==> src/rtl/mult_if.sv <==
// Handshake and result bus between the EX-stage issue logic and the iterative multiplier.
// The master drives requests; the slave (mult_unit) returns status and the HI/LO registers.
interface mult_if #(
  parameter int unsigned WIDTH = 32
);
  logic             start;
  logic [6:0]       opt;
  logic [WIDTH-1:0] opr1;
  logic [WIDTH-1:0] opr2;
  logic             flush;
  logic             busy;
  logic             done;
  logic             illegal_opt;
  logic [WIDTH-1:0] hi;
  logic [WIDTH-1:0] lo;

  modport master (
    output start, opt, opr1, opr2, flush,
    input  busy, done, illegal_opt, hi, lo
  );

  modport slave (
    input  start, opt, opr1, opr2, flush,
    output busy, done, illegal_opt, hi, lo
  );
endinterface

==> src/rtl/mult_unit.sv <==
// Radix-2 shift-add 32x32 multiplier owning the HI/LO registers; signed MULT always,
// unsigned MULTU only when MULT_UNSIGNED_EN is defined.
module mult_unit #(
  parameter int unsigned WIDTH     = 32,
  parameter logic [6:0]  OPT_MULT  = 7'h18,
  parameter logic [6:0]  OPT_MULTU = 7'h19
) (
  input logic   clk,
  input logic   rst,
  mult_if.slave bus
);

  localparam int unsigned CntW = $clog2(WIDTH);

  typedef enum logic [1:0] {StIdle, StCalc, StFix} state_e;

  state_e               state_q, state_d;
  logic [CntW-1:0]      cnt_q, cnt_d;
  logic [2*WIDTH-1:0]   acc_q, acc_d;
  logic [2*WIDTH-1:0]   mcand_q, mcand_d;
  logic [WIDTH-1:0]     mplier_q, mplier_d;
  logic [WIDTH-1:0]     hi_q, hi_d;
  logic [WIDTH-1:0]     lo_q, lo_d;
  logic                 sign_q, sign_d;
  logic                 done_q, done_d;

  logic                 idle, is_mult, is_multu, accept, use_raw;
  logic [WIDTH-1:0]     abs1, abs2;
  logic [2*WIDTH-1:0]   prod;

  assign idle     = (state_q == StIdle);
  assign is_mult  = (bus.opt == OPT_MULT);
  assign is_multu = (bus.opt == OPT_MULTU);

`ifdef MULT_UNSIGNED_EN
  assign accept  = is_mult | is_multu;
  assign use_raw = is_multu;
`else
  // MULTU is explicitly rejected when unsigned support is compiled out
  assign accept  = is_mult & ~is_multu;
  assign use_raw = 1'b0;
`endif

  // Magnitude; the most negative value maps onto itself, which is correct as unsigned
  assign abs1 = bus.opr1[WIDTH-1] ? -bus.opr1 : bus.opr1;
  assign abs2 = bus.opr2[WIDTH-1] ? -bus.opr2 : bus.opr2;
  assign prod = sign_q ? -acc_q : acc_q;

  assign bus.busy        = ~idle;
  assign bus.done        = done_q;
  assign bus.illegal_opt = idle & bus.start & ~accept;
  assign bus.hi          = hi_q;
  assign bus.lo          = lo_q;

  always_comb begin
    state_d  = state_q;
    cnt_d    = cnt_q;
    acc_d    = acc_q;
    mcand_d  = mcand_q;
    mplier_d = mplier_q;
    sign_d   = sign_q;
    hi_d     = hi_q;
    lo_d     = lo_q;
    done_d   = 1'b0;
    case (state_q)
      StIdle: begin
        if (bus.start && !bus.flush && accept) begin
          mcand_d  = {{WIDTH{1'b0}}, (use_raw ? bus.opr1 : abs1)};
          mplier_d = use_raw ? bus.opr2 : abs2;
          sign_d   = use_raw ? 1'b0 : (bus.opr1[WIDTH-1] ^ bus.opr2[WIDTH-1]);
          acc_d    = '0;
          cnt_d    = '0;
          state_d  = StCalc;
        end
      end
      StCalc: begin
        if (bus.flush) begin
          state_d = StIdle;
        end else begin
          if (mplier_q[0]) acc_d = acc_q + mcand_q;
          mcand_d  = mcand_q << 1;
          mplier_d = mplier_q >> 1;
          cnt_d    = cnt_q + CntW'(1);
          if (cnt_q == CntW'(WIDTH - 1)) state_d = StFix;
        end
      end
      StFix: begin
        state_d = StIdle;
        if (!bus.flush) begin
          hi_d   = prod[2*WIDTH-1:WIDTH];
          lo_d   = prod[WIDTH-1:0];
          done_d = 1'b1;
        end
      end
      default: state_d = StIdle;
    endcase
  end

  always_ff @(posedge clk or posedge rst) begin
    if (rst) begin
      state_q  <= StIdle;
      cnt_q    <= '0;
      acc_q    <= '0;
      mcand_q  <= '0;
      mplier_q <= '0;
      sign_q   <= 1'b0;
      hi_q     <= '0;
      lo_q     <= '0;
      done_q   <= 1'b0;
    end else begin
      state_q  <= state_d;
      cnt_q    <= cnt_d;
      acc_q    <= acc_d;
      mcand_q  <= mcand_d;
      mplier_q <= mplier_d;
      sign_q   <= sign_d;
      hi_q     <= hi_d;
      lo_q     <= lo_d;
      done_q   <= done_d;
    end
  end

endmodule

==> src/flat_wrapper.sv <==
// flat-port wrapper written by rule: the top's interface ports become plain ports
module mult_unit_flat 
#(
  parameter int unsigned WIDTH     = 32,
  parameter logic [6:0]  OPT_MULT  = 7'h18,
  parameter logic [6:0]  OPT_MULTU = 7'h19
)
  (clk, rst, bus_start, bus_opt, bus_opr1, bus_opr2, bus_flush, bus_busy, bus_done, bus_illegal_opt, bus_hi, bus_lo);
  mult_if #(.WIDTH(WIDTH)) bus_i ();
  input logic clk;
  input logic rst;
  input wire logic [$bits(bus_i.start)-1:0] bus_start;
  input wire logic [$bits(bus_i.opt)-1:0] bus_opt;
  input wire logic [$bits(bus_i.opr1)-1:0] bus_opr1;
  input wire logic [$bits(bus_i.opr2)-1:0] bus_opr2;
  input wire logic [$bits(bus_i.flush)-1:0] bus_flush;
  output wire logic [$bits(bus_i.busy)-1:0] bus_busy;
  output wire logic [$bits(bus_i.done)-1:0] bus_done;
  output wire logic [$bits(bus_i.illegal_opt)-1:0] bus_illegal_opt;
  output wire logic [$bits(bus_i.hi)-1:0] bus_hi;
  output wire logic [$bits(bus_i.lo)-1:0] bus_lo;
  assign bus_i.start = bus_start;
  assign bus_i.opt = bus_opt;
  assign bus_i.opr1 = bus_opr1;
  assign bus_i.opr2 = bus_opr2;
  assign bus_i.flush = bus_flush;
  assign bus_busy = bus_i.busy;
  assign bus_done = bus_i.done;
  assign bus_illegal_opt = bus_i.illegal_opt;
  assign bus_hi = bus_i.hi;
  assign bus_lo = bus_i.lo;
  mult_unit #(.WIDTH(WIDTH), .OPT_MULT(OPT_MULT), .OPT_MULTU(OPT_MULTU)) u_core (.clk(clk), .rst(rst), .bus(bus_i));
endmodule
==> config.mk <==
export PLATFORM = ihp-sg13g2
export DESIGN_NAME = mult_unit_flat
export DESIGN_NICKNAME = d
export VERILOG_FILES = /design/src/rtl/mult_if.sv /design/src/rtl/mult_unit.sv /design/src/flat_wrapper.sv
export SDC_FILE = /design/constraint.sdc
export NUM_CORES = 1
export LEC_CHECK = 0
export BUFFER_PORTS_ARGS = -buffer_cell sg13g2_buf_2
export CELL_PAD_IN_SITES_DETAIL_PLACEMENT = 1
export CELL_PAD_IN_SITES_GLOBAL_PLACEMENT = 2
export CORE_MARGIN = 24
export CORE_UTILIZATION = 35
export CTS_BUF_LIST = sg13g2_buf_8
export DETAILED_ROUTE_END_ITERATION = 12
export GPL_TIMING_DRIVEN = 1
export HOLD_SLACK_MARGIN = 0.12
export PLACE_DENSITY_LB_ADDON = 0.1
export SLEW_MARGIN = 5
export SYNTH_ARGS = -nofsm -noshare
export SYNTH_HDL_FRONTEND = slang
export SYNTH_SLANG_ARGS = --single-unit
==> constraint.sdc <==
create_clock -name clk -period 5.4 [get_ports clk]
set_input_delay 1.62 -clock clk [delete_from_list [all_inputs] [get_ports clk]]
set_output_delay 1.62 -clock clk [all_outputs]
set_load 0.01 [all_outputs]
==> results of run 1 <==
logic make-up after synthesis:
group                  count (synthesis)  synth area share, %
XOR/XNOR                             203                 10.1
flip-flops                           233                 39.3
AND/OR/NAND/NOR                      694                 21.4
buffers and inverters                394                 9.57
AO/OA/AOI/OAI                        559                 19.0
multiplexers                           8                0.500
synth_stat cells, drive strengths merged:
| cell | count | area [µm²] |
|---|---|---|
| and4 | 8 | 116 |
| xnor2 | 113 | 1640 |
| nor4 | 26 | 392 |
| nand2b | 23 | 209 |
| nand3b | 14 | 178 |
| xor2 | 90 | 1310 |
| a22oi | 88 | 955 |
| o21ai | 265 | 2400 |
| and3 | 5 | 63.5 |
| or4 | 12 | 174 |
| inv | 122 | 664 |
| buf | 272 | 2120 |
| nor2b | 38 | 345 |
| nand2 | 155 | 1130 |
| nor2 | 167 | 1220 |
| a221oi | 26 | 377 |
| and2 | 38 | 345 |
| a21o | 39 | 495 |
| nand3 | 51 | 463 |
| dfrbpq | 233 | 11400 |
| nand4 | 24 | 261 |
| or3 | 29 | 368 |
| a21oi | 141 | 1290 |
| or2 | 45 | 408 |
| mux2 | 8 | 145 |
| nor3 | 59 | 557 |
layer usage:
metal	vias to the layer above	GRT usage (%)	routed length (µm)
Metal1	7379	-	-
Metal2	6564	18.9	36600
Metal3	75	12.7	30300
Metal4	0	0	516
Metal5	-	0	0
how the worst max path moves through the flow:
stage	end	slack [ps]	depth (start not counted)
finish	u_core.mcand_q[30]$_DFFE_PP0P_	1520	15
detailed placement	u_core.mcand_q[30]$_DFFE_PP0P_	1190	15
global route	u_core.mcand_q[30]$_DFFE_PP0P_	1290	15
floorplan	u_core.mcand_q[30]$_DFFE_PP0P_	1450	20
global placement	u_core.mcand_q[30]$_DFFE_PP0P_	1230	15
CTS	u_core.mcand_q[30]$_DFFE_PP0P_	1530	15
critical path, cell delays in order:
cell and delay (ps):
buf_2 80, nor4_2 180, and4_1 220, nand4_1 180
or4_1 260, nor4_2 210, nand2b_1 150, or3_1 170
or2_1 140, or4_1 200, or3_1 210, nor4_2 170
nor2b_1 70, xnor2_1 100, o21ai_1 80
flip-flops by register name (all words and copies together) (netlist names):
name	flops
u_core.cnt_q	5
u_core.sign_q	1
u_core.bus.done	1
u_core.bus.hi	32
u_core.bus.lo	32
u_core.mcand_q	64
u_core.acc_q	64
u_core.mplier_q	32
u_core.state_q	2
cell type report:
type | instances | area share [%]
Multi-Input combinational cell | 1464 | 48.6
Sequential cell | 233 | 37.4
Timing Repair Buffer | 324 | 8.55
Clock buffer | 41 | 3.17
Inverter | 122 | 2.18
Clock inverter | 2 | 0.0773
power breakdown:
group          switching, mW  internal, mW  total (mW)
combinational          0.260         0.187       0.447
clock                  0.485         0.565        1.05
sequential            0.0854          2.43        2.51
==> results.ini, run 1 <==
[status]
status = completed

[logic_synthesis]
seq_area_frac_synth_pct = 39.3
synth_nets = 2166
ys_ff_latch = 233
synth_cell_types = 34
netlist_area_um2 = 29000
postSynthCellCount = 2091
synth_warnings = 1
avgSynthCellArea_um2 = 13.9

[routing]
first_iter_violations = 555
wl_per_cell_um = 30.9
drc = 0
firstDrtPassIters = 4
dr_total_vias = 14000
antenna_left = 0
wl_um = 67500
via_per_inst = 6.41

[finish]
final_cell_mix = 265 x o21ai_1, 233 x dfrbpq_1, 182 x buf_1
regArea_um2 = 11400
drive_gt1_share_pct = 9.29
stdcell_count = 2186
multi_input_area_um2 = 14800
design_area_um2 = 30500
layout_commonest_cell = o21ai_1
area_growth_pct = 5.12
post-route-util_pct = 37.4
final_nets = 2259
n_antenna_cell = 0
fillers = 5931

[timing]
setup_viol_count_final = 0
drv_slew = 0
fmax_mhz = 258
fin_skew_ps = 11.1
fin_crit_sh_pct = 71.8
fin_ws_ps = 1520
finalHoldViolCount = 0
fanout_violations = 0
relSlewSlack_pct = 55.4
setup_tns_ps = 0
rsz0062_at_grt = no
hold_ws_ps = 287
tightest_slew_ps = 1120
min_period_ps = 3880

[place]
gp_congestion = 0.503
port_buffers = 141
placed_area_um2 = 29500
placed_cells = 2143
dpl_worst_slack_ps = 1190
dp_hpwl_um = 53700

[critical_path]
critical_path_class = primary input to flip-flop
endpoint_kind = flip-flop
worst_setup_path_start_kind = primary input
reg2reg_depth = 14
timing.rr.start = u_core.acc_q[0]$_DFFE_PP0P_
worstPathArrival_ps = 4050
regToRegSetupSlack_ps = 1960
cp.required_ps = 5570
startpoint = bus_opr1[0]
reg2reg_to = u_core.bus.hi[31]$_DFFE_PP0P_
path_max_fanout = 5

[die]
coreArea_um2 = 81600
ios = 142
die_h_um = 336
tap_cells = 0
rows = 75
die_w_um = 336
start_util_pct = 35.6
fp.dieArea_um2 = 113000

[grt]
grt-ovfl-total = 0
antenna_found_initial = 0
grt_max_degree = 9
grt_usage_pct = 7.75
grt_pass1_vias = 15100
grt_pass1_wl_um = 104000

[clock_network]
clk_pin_slew_ps = 30
root_buffer = buf_8
cts_max_level = 3
clock_sinks = 233
clockBufferDepth = 3
cts_hold_buf = 0
cts_tree = done
numCtsBuffers = 39
clk_latency_ps = 310
cts_resized = 0
cts_setup_buffers = 0

[worst_hold_path]
min_from = u_core.mplier_q[1]$_DFFE_PP0P_
whs_endpoint = u_core.mplier_q[1]$_DFFE_PP0P_
hold_path_class = flip-flop to flip-flop
min_path_cells = 2

[power]
powerDensity_nw_per_um2 = 131
max-vdd-ir-drop_mv = 2.72
power.total_mw = 4.01
leakage_nw = 3130

[job]
max-cap-violations = 0

No activity file was read; power rests on OpenSTA's default activity.
==> inputs of run 2 (changes only) <==
Clock period 5.4 ns to 3.2 ns, I/O delays scaled along.
==> run 2 against run 1 <==
  * Clock-buffer cell count stayed put
  * Non-clock buffer count is 43 higher
  * Critical endpoint is now u_core.acc_q[20]$_DFFE_PP0P_
  * Cell count is 2.1% higher
  * Worst hold slack worse by 2.8 ps
  * Clock power is 69% higher
  * First-iteration DRC count is 9.2% higher
  * Largest power group unchanged
  * Global-route usage is 0.21 points higher
  * Sequential cell count stayed put
  * Worst setup slack worse by 1200 ps
==> results.ini, run 2 (synthesis results as in run 1) <==
[status]
status = completed  ; unchanged

[die]
fp.dieArea_um2 = 113000  ; unchanged
tap_cells = 0  ; unchanged
rows = 75  ; unchanged
die_w_um = 336  ; unchanged
die_h_um = 336  ; unchanged
ios = 142  ; unchanged
start_util_pct = 35.6  ; unchanged
coreArea_um2 = 81600  ; unchanged

[critical_path]
regToRegSetupSlack_ps = 330  ; was 1960 ps
worst_setup_path_start_kind = flip-flop  ; was primary input
path_max_fanout = 7  ; was 5
cp.required_ps = 3370  ; was 5570 ps
crit_end = u_core.acc_q[20]$_DFFE_PP0P_  ; was u_core.mcand_q[30]$_DFFE_PP0P_
reg2reg_to = u_core.acc_q[20]$_DFFE_PP0P_  ; was u_core.bus.hi[31]$_DFFE_PP0P_
worstPathArrival_ps = 3040  ; was 4050 ps
reg2reg_depth = 16  ; was 14
timing.rr.start = u_core.acc_q[0]$_DFFE_PP0P_  ; unchanged
critical_path_class = flip-flop to flip-flop  ; was primary input to flip-flop
endpoint_kind = flip-flop  ; unchanged
startpoint = u_core.acc_q[0]$_DFFE_PP0P_  ; was bus_opr1[0]

[routing]
metal2Wirelength_um = 37000  ; was 36600 µm
antenna_left = 0  ; unchanged
wl_per_cell_um = 30.8  ; was 30.9 µm
via_per_inst = 6.31  ; was 6.41
top_layer = Metal4  ; unchanged
drc = 0  ; unchanged
wl_metal3_um = 31300  ; was 30300 µm
wl_metal4_um = 513  ; was 516 µm
dr_total_vias = 14100  ; was 14.0k
wl_um = 68800  ; was 67500 µm
firstDrtPassIters = 5  ; was 4
first_iter_violations = 606  ; was 555

[place]
dp_hpwl_um = 54700  ; was 53700 µm
port_buffers = 141  ; unchanged
dpl_worst_slack_ps = -12.6  ; was 1190 ps
gp_congestion = 0.504  ; was 0.503

[timing]
tightest_slew_ps = 439  ; was 1120 ps
fmax_mhz = 349
relSlewSlack_pct = 82.5  ; was 55.4%
finalHoldViolCount = 0  ; unchanged
fanout_violations = 0  ; unchanged
fin_skew_ps = 15.7  ; was 11.1 ps
hold_ws_ps = 285  ; was 287 ps
rsz0062_at_grt = no  ; unchanged
setup_tns_ps = 0  ; unchanged
fin_crit_sh_pct = 89.6
min_period_ps = 2870
fin_ws_ps = 332  ; was 1520 ps
setup_viol_count_final = 0  ; unchanged
drv_slew = 0  ; unchanged

[clock_network]
numCtsBuffers = 39  ; unchanged
cts_setup_buffers = 0  ; unchanged
cts_max_level = 3  ; unchanged
root_buffer = buf_8  ; unchanged
clockBufferDepth = 3  ; unchanged
clock_sinks = 233  ; unchanged
cts_tree = done  ; unchanged
clk_latency_ps = 310  ; about the same
clk_pin_slew_ps = 40  ; was 30 ps
cts_hold_buf = 0  ; unchanged
cts_resized = 0  ; unchanged

[worst_hold_path]
hold_path_class = flip-flop to flip-flop  ; unchanged
min_path_cells = 2  ; unchanged

[finish]
area_growth_pct = 6.44  ; was 5.12%
reg_top3 = u_core.acc_q x64, u_core.mcand_q x64  ; unchanged
fillers = 5951  ; was 5931
n_antenna_cell = 0  ; unchanged
drive_gt1_share_pct = 9.81  ; was 9.29%
final_nets = 2302  ; was 2259
layout_commonest_cell = o21ai_1  ; unchanged
final_cell_mix = 265 x o21ai_1, 233 x dfrbpq_1, 210 x buf_1  ; was 265 x o21ai_1, 233 x dfrbpq_1, 182 x buf_1

[grt]
grt_pass1_wl_um = 106000  ; was 104000 µm
grt_pass1_vias = 15200  ; was 15.1k
grt_usage_pct = 7.96  ; was 7.75%
grt_max_degree = 9  ; unchanged
grt-ovfl-total = 0  ; unchanged
antenna_found_initial = 0  ; unchanged

[power]
leakage_nw = 3100  ; was 3130 nW
max-vdd-ir-drop_mv = 3.89  ; was 2.72 mV
powerDensity_nw_per_um2 = 219  ; was 131 nW/µm²

[job]
max-cap-violations = 0  ; unchanged

==> run 2: how the worst min path moves through the flow <==
stage	from	to	slack [ps]
2_1_floorplan	u_core.mplier_q[1]$_DFFE_PP0P_	u_core.mplier_q[1]$_DFFE_PP0P_	260
3_3_place_gp	u_core.mplier_q[2]$_DFFE_PP0P_	u_core.mplier_q[2]$_DFFE_PP0P_	270
3_5_place_dp	u_core.mplier_q[2]$_DFFE_PP0P_	u_core.mplier_q[2]$_DFFE_PP0P_	280
4_1_cts	u_core.mplier_q[2]$_DFFE_PP0P_	u_core.mplier_q[2]$_DFFE_PP0P_	290
5_1_grt	u_core.mplier_q[28]$_DFFE_PP0P_	u_core.mplier_q[28]$_DFFE_PP0P_	300
6_report	u_core.mplier_q[28]$_DFFE_PP0P_	u_core.mplier_q[28]$_DFFE_PP0P_	280
==> run 2: area by class of cell <==
class | instances | area (µm²) | share of cell area (%)
multi-input cells | 1464 | 14800 | 48.0
repair buffers | 367 | 2990 | 9.66
clock inverters | 5 | 30.8 | 0.0998
clock buffers | 41 | 967 | 3.13
flip-flops and latches | 233 | 11400 | 36.9
inverters | 122 | 666 | 2.15
==> run 2: power by group <==
group | internal (mW) | switching [mW]
Clock | 0.952 | 0.816
Sequential | 4.10 | 0.143
Combinational | 0.320 | 0.444
Total | 5.37 | 1.40
==> run 2: through the flow <==
step	utilization (%)	cell area, µm²	power, mW	cells
2_1_floorplan	-	29000	4.83	2091
3_3_place_gp	36.6	29900	5.03	2186
4_1_cts	37.9	30900	6.83	2232
3_5_place_dp	36.6	29900	5.05	2186
6_report	37.9	30900	6.77	2232
5_1_grt	37.9	30900	7.05	2232
==> run 2: metal layers <==
layer / vias up / track usage [%]
Metal3: 88 / 13.2
Metal5: - / 0
Metal2: 6517 / 19.2
Metal4: 0 / 0
Metal1: 7482 / -
==> run 2: critical path, cell delays in order, from the launching register on <==
cell and delay [ps]:
dfrbpq_1 180, buf_1 190, nand2_1 150, o21ai_1 170, nand3_1 170, a221oi_1 240
buf_1 160, and4_1 180, nor3_1 100, o21ai_1 310, a21oi_1 190, o21ai_1 120
a21oi_1 130, nor2_1 80, o21ai_1 110, mux2_1 150, a22oi_1 80
==> inputs of run 3 (changes only) <==
Settings changed: MAX_ROUTING_LAYER set to Metal4.
Clock period 3.2 ns to 3.17 ns, I/O delays scaled along.
==> run 3 against run 2 <==
  * Via count grew 1.1%
  * Largest cell class unchanged
  * Sequential power grew 0.9%
  * Non-clock buffer count is the same
  * Highest routed layer unchanged
  * First-iteration DRC count shrank 4.0%
==> results.ini, run 3 (synthesis results as in run 1) <==
[die]
fp.dieArea_um2 = 113000  ; unchanged
coreArea_um2 = 81600  ; unchanged
die_h_um = 336  ; unchanged
start_util_pct = 35.6  ; unchanged
die_w_um = 336  ; unchanged
rows = 75  ; unchanged
tap_cells = 0  ; unchanged
ios = 142  ; unchanged

[routing]
wl_metal3_um = 30100  ; was 31300 µm
first_iter_violations = 582  ; was 606
dr_total_vias = 14200  ; was 14.1k
metal2Wirelength_um = 37200  ; was 37000 µm
wl_um = 67900  ; was 68800 µm
wl_per_cell_um = 30.4  ; was 30.8 µm
firstDrtPassIters = 4  ; was 5
drc = 0  ; unchanged
antenna_left = 0  ; unchanged
wl_metal4_um = 667  ; was 513 µm
via_per_inst = 6.38  ; was 6.31

[clock_network]
cts_hold_buf = 0  ; unchanged
cts_setup_buffers = 0  ; unchanged
clk_latency_ps = 310  ; about the same
root_buffer = buf_8  ; unchanged
cts_tree = done  ; unchanged
cts_resized = 0  ; unchanged
clockBufferDepth = 3  ; unchanged
clock_sinks = 233  ; unchanged
cts_max_level = 3  ; unchanged
numCtsBuffers = 39  ; unchanged
clk_pin_slew_ps = 30  ; was 40 ps

[timing]
fin_crit_sh_pct = 89.8
fanout_violations = 0  ; unchanged
relSlewSlack_pct = 75.0  ; was 82.5%
rsz0062_at_grt = no  ; unchanged
fin_skew_ps = 13.7  ; was 15.7 ps
setup_viol_count_final = 0  ; unchanged
min_period_ps = 2850
fmax_mhz = 351
tightest_slew_ps = 626  ; was 439 ps
drv_slew = 0  ; unchanged
finalHoldViolCount = 0  ; unchanged

[grt]
grt_max_degree = 9  ; unchanged
grt_pass1_vias = 15500  ; was 15.2k
antenna_found_initial = 0  ; unchanged
grt-ovfl-total = 0  ; unchanged
grt_usage_pct = 10.8  ; was 7.96%
grt_pass1_wl_um = 106000  ; about the same

[place]
dp_hpwl_um = 53800  ; was 54700 µm
placed_area_um2 = 29900  ; about the same
port_buffers = 141  ; unchanged
gp_congestion = 0.611  ; was 0.504
placed_cells = 2183  ; was 2186

[critical_path]
worstPathArrival_ps = 3030  ; was 3040 ps
reg2reg_to = u_core.bus.hi[14]$_DFFE_PP0P_  ; was u_core.acc_q[20]$_DFFE_PP0P_
path_max_fanout = 5  ; was 7
worst_setup_path_start_kind = primary input  ; was flip-flop
timing.rr.start = u_core.acc_q[3]$_DFFE_PP0P_  ; was u_core.acc_q[0]$_DFFE_PP0P_
reg2reg_depth = 16  ; unchanged
endpoint_kind = flip-flop  ; unchanged
slowest_delay_ps = 270  ; was 310 ps
cp_slowest_cell = or4_1  ; was o21ai_1
regToRegSetupSlack_ps = 350  ; was 330 ps
path_cells = buf_2 > nor4_2 > nand4_1 > nor4_2 > nand3b_1 > or4_1 > or3_1 > nor3_2 > nand2b_1 > or3_1 > or2_1 > nand2_1 > xor2_1 > a21oi_1 > mux2_1  ; was buf_1 > nand2_1 > o21ai_1 > nand3_1 > a221oi_1 > buf_1 > and4_1 > nor3_1 > o21ai_1 > a21oi_1 > o21ai_1 > a21oi_1 > nor2_1 > o21ai_1 > mux2_1 > a22oi_1
cp.required_ps = 3350  ; was 3370 ps
critical_path_class = primary input to flip-flop  ; was flip-flop to flip-flop

[power]
powerDensity_nw_per_um2 = 222  ; was 219 nW/µm²
leakage_nw = 3100  ; about the same
power.total_mw = 6.87  ; was 6.77 mW
max-vdd-ir-drop_mv = 4.57  ; was 3.89 mV

[finish]
final_cell_mix = 265 x o21ai_1, 233 x dfrbpq_1, 210 x buf_1  ; unchanged
drive_gt1_share_pct = 9.77  ; was 9.81%
n_antenna_cell = 0  ; unchanged
final_nets = 2302  ; unchanged
area_growth_pct = 6.47  ; was 6.44%
design_area_um2 = 30900  ; about the same
stdcell_count = 2232  ; unchanged
layout_commonest_cell = o21ai_1  ; unchanged
reg_top3 = u_core.acc_q x64, u_core.mcand_q x64  ; unchanged

[status]
status = completed  ; unchanged

[job]
max-cap-violations = 0  ; unchanged

[worst_hold_path]
min_from = u_core.mplier_q[2]$_DFFE_PP0P_  ; was u_core.mplier_q[28]$_DFFE_PP0P_
min_path_cells = 2  ; unchanged
whs_endpoint = u_core.mplier_q[2]$_DFFE_PP0P_  ; was u_core.mplier_q[28]$_DFFE_PP0P_
hold_path_class = flip-flop to flip-flop  ; unchanged

==> run 3: cell count changes in the layout (fill, tap and decap cells not counted), sizes merged <==
| cell | before | now |
|---|---|---|
| buf | 408 | 409 |
| inv | 127 | 126 |
==> run 3: cell type report <==
| type | count | area, µm² |
|---|---|---|
| Inverter | 122 | 666 |
| Timing Repair Buffer | 367 | 2980 |
| Fill cell | 5938 | 50700 |
| Multi-Input combinational cell | 1464 | 14800 |
| Sequential cell | 233 | 11400 |
| Clock inverter | 4 | 21.8 |
| Clock buffer | 42 | 991 |
==> run 3: report_power, final <==
| group | internal [mW] | switching (mW) | total, mW |
|---|---|---|---|
| registers | 4.14 | 0.146 | 4.28 |
| logic | 0.323 | 0.442 | 0.765 |
| clock network | 0.981 | 0.834 | 1.82 |
| total | 5.44 | 1.42 | 6.87 |
==> run 3: worst max-delay path by stage <==
stage	from	endpoint	slack, ps
floorplan	bus_opr1[0]	u_core.mcand_q[30]$_DFFE_PP0P_	-60
global placement	bus_opr1[0]	u_core.mcand_q[31]$_DFFE_PP0P_	20
detailed placement	bus_opr2[0]	u_core.mplier_q[29]$_DFFE_PP0P_	-20
CTS	u_core.acc_q[0]$_DFFE_PP0P_	u_core.bus.hi[14]$_DFFE_PP0P_	210
global route	u_core.acc_q[3]$_DFFE_PP0P_	u_core.bus.hi[5]$_DFFE_PP0P_	30
finish	bus_opr2[0]	u_core.mplier_q[29]$_DFFE_PP0P_	320
==> run 3: routing by layer <==
metal	up-vias	global-route usage [%]	part of all wire, %
Metal5	-	-	0
Metal4	0	0.0453	0.98
Metal3	117	12.7	44
Metal2	6662	19.3	55
Metal1	7461	-	-
==> run 3: stage by stage <==
stage	hold WS, ps	setup TNS (ps)	util (%)	worst slack (ps)
2_1_floorplan	262	-99.9	-	-58.9
3_3_place_gp	274	0	36.6	18.6
3_5_place_dp	276	-19.0	36.6	-19.0
4_1_cts	285	0	37.8	212
5_1_grt	312	0	37.9	31.0
6_report	286	0	37.9	325
==> run 3: critical path: cells and delay by family <==
family / cells / cell delay, ps
xor+xnor: 1 / 110
compound gates: 1 / 70
buf+inv: 1 / 90
simple gates: 11 / 1690
mux: 1 / 120
